`src/rtl/quad_step_decoder_pkg.sv`:
```
// qsd_pkg: quadrature state encoding and transition classification helpers.
//   quad_state_t : filtered {A,B} pair, values equal to the raw pair bits
//   DIR_UP       : dir level meaning "A leads B"
//   is_up        : next state is one step further along S00->S10->S11->S01->S00
//   is_illegal   : both phase bits changed at once
package qsd_pkg;
    typedef enum logic [1:0] {S00 = 2'b00, S10 = 2'b10, S11 = 2'b11, S01 = 2'b01} quad_state_t;
    localparam logic DIR_UP = 1'b1;
    // Position along the up sequence: S00=0, S10=1, S11=2, S01=3.
    function automatic logic [1:0] gray_pos(input logic [1:0] s);
        return {s[0], s[1] ^ s[0]};
    endfunction
    function automatic logic is_up(input quad_state_t prev, input quad_state_t nxt);
        return gray_pos(nxt) == gray_pos(prev) + 2'd1;
    endfunction
    function automatic logic is_illegal(input quad_state_t prev, input quad_state_t nxt);
        return (prev ^ nxt) == 2'b11;
    endfunction
endpackage

```
`src/rtl/quad_step_decoder_input_filter.sv`:
```
// qsd_input_filter: synchroniser chain plus stability filter for one raw pin.
//   clk, rst_n : clock, async active-low reset
//   i_raw      : asynchronous raw pin
//   o_level    : filtered level, changes after FILT_LEN consecutive differing sync samples
module qsd_input_filter #(
    parameter int SYNC_STAGES = 2,
    parameter int FILT_LEN    = 4
) (
    input  logic clk,
    input  logic rst_n,
    input  logic i_raw,
    output logic o_level
);
    localparam int CW = $clog2(FILT_LEN + 1);
    logic [SYNC_STAGES-1:0] r_sync;
    logic [CW-1:0]          r_cnt;
    logic                   r_level;
    logic                   w_sync;
    assign w_sync  = r_sync[SYNC_STAGES-1];
    assign o_level = r_level;
    always_ff @(posedge clk or negedge rst_n) begin
        if (!rst_n) begin
            r_sync  <= '0;
            r_cnt   <= '0;
            r_level <= 1'b0;
        end else begin
            r_sync <= {r_sync[SYNC_STAGES-2:0], i_raw};
            if (w_sync == r_level) begin
                r_cnt <= '0;
            end else if (r_cnt == CW'(FILT_LEN - 1)) begin
                r_level <= w_sync;
                r_cnt   <= '0;
            end else begin
                r_cnt <= r_cnt + 1'b1;
            end
        end
    end
endmodule

```
`src/rtl/quad_step_decoder.sv`:
```
// quad_step_decoder: quadrature A/B/Z decoder producing step/dir/index pulses and an error tally.
//   clk, rst_n        : clock, async active-low reset
//   enable            : 1 emits step/idx_pulse/err; 0 tracks silently
//   a_in, b_in, z_in  : raw asynchronous encoder pins
//   err_clr           : synchronous clear of err_count (wins over a new error)
//   step, dir         : one-cycle step pulse, held direction (1 = up)
//   idx_pulse, err    : filtered Z rising edge pulse, illegal transition pulse
//   err_count         : saturating illegal-transition count
// Build option: define QSD_X1_DECODE_EN for x1 decoding (steps only on S10<->S11).
module quad_step_decoder
    import qsd_pkg::*;
#(
    parameter int SYNC_STAGES = 2,
    parameter int FILT_LEN    = 4,
    parameter int ERR_CNT_W   = 8
) (
    input  logic                 clk,
    input  logic                 rst_n,
    input  logic                 enable,
    input  logic                 a_in,
    input  logic                 b_in,
    input  logic                 z_in,
    input  logic                 err_clr,
    output logic                 step,
    output logic                 dir,
    output logic                 idx_pulse,
    output logic                 err,
    output logic [ERR_CNT_W-1:0] err_count
);
    // Pulses stay masked until the filters have had time to learn the pins after reset.
    localparam int INIT = SYNC_STAGES + FILT_LEN + 1;
    localparam int IW   = $clog2(INIT + 1);
    logic          w_a, w_b, w_z;
    quad_state_t   r_state, w_next;
    logic          r_z_d;
    logic [IW-1:0] r_init;
    logic          w_live, w_change, w_illegal, w_up, w_step, w_err, w_idx;
    qsd_input_filter #(.SYNC_STAGES(SYNC_STAGES), .FILT_LEN(FILT_LEN)) u_filt_a (
        .clk(clk), .rst_n(rst_n), .i_raw(a_in), .o_level(w_a)
    );
    qsd_input_filter #(.SYNC_STAGES(SYNC_STAGES), .FILT_LEN(FILT_LEN)) u_filt_b (
        .clk(clk), .rst_n(rst_n), .i_raw(b_in), .o_level(w_b)
    );
    qsd_input_filter #(.SYNC_STAGES(SYNC_STAGES), .FILT_LEN(FILT_LEN)) u_filt_z (
        .clk(clk), .rst_n(rst_n), .i_raw(z_in), .o_level(w_z)
    );
    always_ff @(posedge clk or negedge rst_n) begin
        if (!rst_n) r_state <= S00;
        else        r_state <= w_next;
    end
    always_comb begin
        w_next = quad_state_t'({w_a, w_b});
    end
    always_comb begin
        w_live    = r_init == IW'(INIT);
        w_change  = w_next != r_state;
        w_illegal = is_illegal(r_state, w_next);
        w_up      = is_up(r_state, w_next);
`ifdef QSD_X1_DECODE_EN
        w_step    = w_live && enable && ((r_state == S10 && w_next == S11) || (r_state == S11 && w_next == S10));
`else
        w_step    = w_live && enable && w_change && !w_illegal;
`endif
        w_err     = w_live && enable && w_illegal;
        w_idx     = w_live && enable && w_z && !r_z_d;
    end
    always_ff @(posedge clk or negedge rst_n) begin
        if (!rst_n) begin
            step      <= 1'b0;
            err       <= 1'b0;
            idx_pulse <= 1'b0;
            dir       <= DIR_UP;
            err_count <= '0;
            r_z_d     <= 1'b0;
            r_init    <= '0;
        end else begin
            step      <= w_step;
            err       <= w_err;
            idx_pulse <= w_idx;
            r_z_d     <= w_z;
            if (w_live && w_change && !w_illegal) dir <= w_up;
            if (!w_live) r_init <= r_init + 1'b1;
            err_count <= err_clr ? '0 : (w_err && !(&err_count)) ? err_count + 1'b1 : err_count;
        end
    end
endmodule

```
`config.mk`:
```
export PLATFORM = ihp-sg13g2
export DESIGN_NAME = quad_step_decoder
export DESIGN_NICKNAME = d
export VERILOG_FILES = /design/src/rtl/quad_step_decoder_pkg.sv /design/src/rtl/quad_step_decoder_input_filter.sv /design/src/rtl/quad_step_decoder.sv
export SDC_FILE = /design/constraint.sdc
export NUM_CORES = 1
export LEC_CHECK = 0
export ABC_AREA = 1
export BUFFER_PORTS_ARGS = -buffer_cell sg13g2_buf_2
export CELL_PAD_IN_SITES_DETAIL_PLACEMENT = 1
export CELL_PAD_IN_SITES_GLOBAL_PLACEMENT = 2
export CORE_MARGIN = 18
export CORE_UTILIZATION = 42
export CTS_BUF_LIST = sg13g2_buf_16
export DETAILED_ROUTE_END_ITERATION = 16
export PLACE_DENSITY = 0.87
export SYNTH_ARGS = -nofsm -noshare
export SYNTH_HDL_FRONTEND = slang
export SYNTH_SLANG_ARGS = --single-unit
```
`constraint.sdc`:
```
create_clock -name clk -period 2.8 [get_ports clk]
set_input_delay 0.28 -clock clk [delete_from_list [all_inputs] [get_ports clk]]
set_output_delay 0.28 -clock clk [all_outputs]
set_load 0.02 [all_outputs]
```
---- Word-level counts from Yosys, hierarchy flattened ----
Cells that the tools add are included.
word-level totals
  flip-flop bits (word level) ............. 36
  latch bits .............................. 0
  RAM bits ................................ 0
  bits in read-only memories .............. 0
  input port bits ......................... 7
  output and inout port bits .............. 12
  word-level logic and storage cells ...... 64
  memories kept ........................... 0
cells by class
  add/sub/neg operators ................... 6
  multipliers ............................. 0
  divide/modulo/power cells ............... 0
  $lt $le $gt $ge ......................... 0
  equality and inequality tests ........... 10
  shift operators ......................... 0
  mux-type cells .......................... 8
  bitwise logic cells ..................... 6
  reduce and logical (&&, ||, !) cells .... 17
operator list
  kind                                                             number
  3-bit two-way mux                                                6
  8-bit two-way mux                                                2
  3-bit by 1-bit adder with 3-bit output, second input constant    4
  3-bit by 2-bit == test with 1-bit output, second input constant  3
  1-bit logical AND                                                9
  8-bit by 1-bit adder with 8-bit output, second input constant    1
  8-bit AND reduction                                              1
  2-bit AND reduction                                              3
  1-bit == test                                                    3
  3-bit == test, second input constant                             1
  1-bit logical NOT                                                3
  1-bit NOT                                                        3
  2-bit by 1-bit adder with 2-bit output, second input constant    1
  2-bit == test                                                    1
  2-bit == test, second input constant                             1
  2-bit != test                                                    1
  2-bit nonzero test                                               1
  1-bit bitwise XOR                                                2
  2-bit bitwise XOR                                                1

---- Depth between registers and ports, before layout ----
  depth in word-level cells ............... 6
  mapped depth ............................ 8
  gate-level depth less buffers ........... 8

---- Cells and area by module ----
Synthesis repeated with hierarchy kept, for this count alone.
second synthesis, totals
  cells, all modules ...................... 153
  area total of the unflattened synthesis .. 2736.1 sq um
by module, submodules not included
  module             times used  cells each  area each (sq um)  seq. area each (sq um)
  quad_step_decoder  1           96          1527.7             881.8
  qsd_input_filter   3           19          402.8              293.9

---- Worst setup path after synthesis ----
No wires, ideal clock.
  kind .................................... register -> register
  from .................................... register err_count[0]
  to ...................................... register err_count[5]
  setup time .............................. 119 ps
  data arrival time ....................... 968 ps
  required time ........................... 2681 ps
  slack ................................... 1713 ps
  cell stages (with the launch flop) ...... 8
  buffers on the path ..................... 0
  period minus slack after synthesis ...... 1087 ps
  cell sequence ........................... dfrbpq_1 nand3_1 nor3_2 nand4_1 nand2_2 nand2_2 nand2_1 nand2_1
on the way
  cells in the longest elaborated chain, start to end .. 4
  elaborated cells on any way between the ends .. 7
  classes of those cells .................. add/sub (1); mux (2); reduce/logical (4)
RTL lines
  item                                                                            RTL line                 RTL
  start, declared                                                                 quad_step_decoder.sv:28  output logic [ERR_CNT_W-1:0] err_count
  start signal, assigned                                                          quad_step_decoder.sv:83  err_count <= err_clr ? '0 : (w_err && !(&err_count)) ? err_count + 1'b1 : err_count;
  branches (longest 4 deep; another with 8-bit by 1-bit adder with 8-bit output)  --
Parallel ways; which one is timed is not known. The select of a mux whose other input is x is not followed.
A chain may end at the register's enable or synchronous reset.

---- Final worst setup path ----
  from .................................... register err_count[0]
  to ...................................... register err_count[4]
Same word-level chain as after synthesis.

==> metrics.yaml <==
skew_ns: 0.00389
yosys_register_bits: 36
start_util_pct: 44.6
fin_crit_sh_pct: 47.5
tightest_slew_ns: 0.238
routabilityCongestion: 0.459
wirelength_mm: 4.52
synth_comb_area_leader: "simple AND/OR/NAND/NOR gates"
synthFlopType: "dfrbpq_1"
cts_resized: 0
clock_latency_ns: 0.16
drc_errors: 0
clockBufferDepth: 2
synth_compound_area_share_pct: 1.82
status: "completed"
coreArea_um2: 6020
vias: 1047
slowest_stage: "nand4_1"
layout.nets: 186
rrSetupSlack_ns: 1.47
drive_gt1_share_pct: 17.7
synthMuxAreaShare_pct: 1.35
row_count: 20
p_leak_nw: 176
synthXorXnorAreaFrac_pct: 3.78
clock_sinks: 36
holdPathStages: 0
ys.warnings.count: 1
die_area_um2: 13400
critPathLaunchType: "register"
critPathMaxFanout: 7
fill_cells: 385
hold_viol: 0
crit_chain: "nand3_1 -> nor3_2 -> nand4_1 -> nand2_2 -> nand2_2 -> nand2_1 -> nand2_1"
slew_violations: 0
grt.overflow.total: 0
yosysSeqAreaShare_pct: 65.7
netlist_instances: 144
finalSetupTns_ns: 0
netlist_area_um2: 2690
io_buffers: 18
yosys.area_share.simple_pct: 23.2
setup_violations: 0
timing.hold.ws_ns: 0.200
rsz0062_at_grt: "no"
dpl.hpwl_mm: 3.24
min_path_type: "register to register"
postCtsHoldBufs: 0
synth_cell_type_count: 19
ant_nets: 0
maxSlewHeadroom_pct: 90.5
multi_input_area_um2: 811
period_minus_slack_ns: 1.33
arrival_ns: 1.36
layout_commonest_cell: "dfrbpq_1"
tritoncts: "built"
cts_root_buffer: "buf_16"
clk_pin_slew_worst_paths_ns: 0.02
antenna_found_initial: 0
max_freq_mhz: 751
regArea_um2: 1760
wl_per_cell_um: 24.9
critPathMaxStageDelay_ns: 0.25
avgSynthCellArea_um2: 18.6
min_to: "u_filt_a.r_sync[1]"
max_cap_viol_count: 0
well_tap_count: 0
r2r_cells: 7
routed_via_density: 5.78
ioPinCount: 19
grt_pass1_vias: 1135
end_kind: "register"
min_from: "u_filt_a.r_sync[0]"
grt_pass1_wl_mm: 7.30
final_cell_mix: "36 x dfrbpq_1, 23 x inv_1, 22 x nand2_1"
htreeDepth: 3
first_pass_iters: 4
drv_fanout: 0
die_x_um: 116
areaGrowthSynthToFinish_pct: 23.7
critPathKind: "register to register"
r2r-end: "err_count[4]"
grt_max_degree: 9
r2r_start: "err_count[0]"
vdd_ir_drop_max_mv: 2.18
grt_usage_pct: 5.21
syn-num-nets: 151
drt_iter0_markers: 69
dieHeight_um: 116
numCtsBuffers: 9
power_density_nw_per_um2: 539
required_ns: 2.83
cts_setup_buffers: 0
n_antenna_cell: 0
-- stage by stage --
step                      cell area, µm²  util [%]  instances  power, mW  setup slack [ns]
after floorplan                     2690         -        144       1.07              1.71
after global placement              2890      48.0        168       1.14              1.66
after detailed placement            2890      48.0        168       1.15              1.59
after CTS                           3320      55.2        181       1.80              1.50
after global routing                3320      55.2        181       1.87              1.33
final                               3320      55.2        181       1.79              1.47
-- worst max-delay path, delay by kind of cell, from the launching register on --
kind / cells / cell delay [ns]
AND/OR/NAND/NOR: 7 / 0.97
flip-flops: 1 / 0.23
-- cells in the mapped netlist, types with 2 or more instances --
library cell	instances	area, µm²
nand2_2	2	21.8
xnor2_1	2	29.0
nor2_1	19	138
nor3_1	9	81.6
nand2_1	22	160
a21oi_1	4	36.3
xor2_1	5	72.6
dfrbpq_1	36	1760
nand3_1	10	90.7
and3_1	3	38.1
mux2_1	2	36.3
nand2b_1	4	36.3
inv_1	19	103
nand4_1	2	21.8
-- flip-flops by register name, indices dropped and copies added, names as in the netlist, 2 cells and up --
| register | flops |
|---|---|
| u_filt_z.r_cnt | 3 |
| r_state | 2 |
| err_count | 8 |
| u_filt_a.r_cnt | 3 |
| r_init | 3 |
| u_filt_a.r_sync | 2 |
| u_filt_b.r_cnt | 3 |
| u_filt_z.r_sync | 2 |
| u_filt_b.r_sync | 2 |
-- cell type report --
type	instances	share of cell area [%]
timing repair buffer	24	6.23
clock buffer	9	12.3
inverter	20	3.33
multi-input combinational	88	24.4
sequential	36	53.1
clock inverter	4	0.655
-- per-layer routing --
layer	track usage, %	vias to the layer above	wire (µm)
Metal5	0	-	0
Metal4	0	0	87
Metal3	7.23	18	1670
Metal2	14.6	467	2760
Metal1	-	562	-
-- where the power goes --
group	switching, mW	internal, mW
combinational	0.138	0.105
clock	0.172	0.470
sequential	0.0542	0.851
-- cell families (layout without fill, tap and decap cells) --
family / count (synthesis) / in the layout
compound gates: 5 / 5
xor+xnor: 7 / 7
buf+inv: 20 / 57
flops: 36 / 36
mux: 2 / 2
simple gates: 74 / 74
-- worst max path at each step --
stage            startpoint            to  slack [ns]
4_1_cts        err_count[0]  err_count[4]        1.50
2_1_floorplan  err_count[0]  err_count[5]        1.71
5_1_grt        err_count[0]  err_count[4]        1.33
3_5_place_dp   err_count[0]  err_count[2]        1.59
3_3_place_gp   err_count[0]  err_count[2]        1.66
6_report       err_count[0]  err_count[4]        1.47
Note: power is estimated with default switching activity, not from simulation.
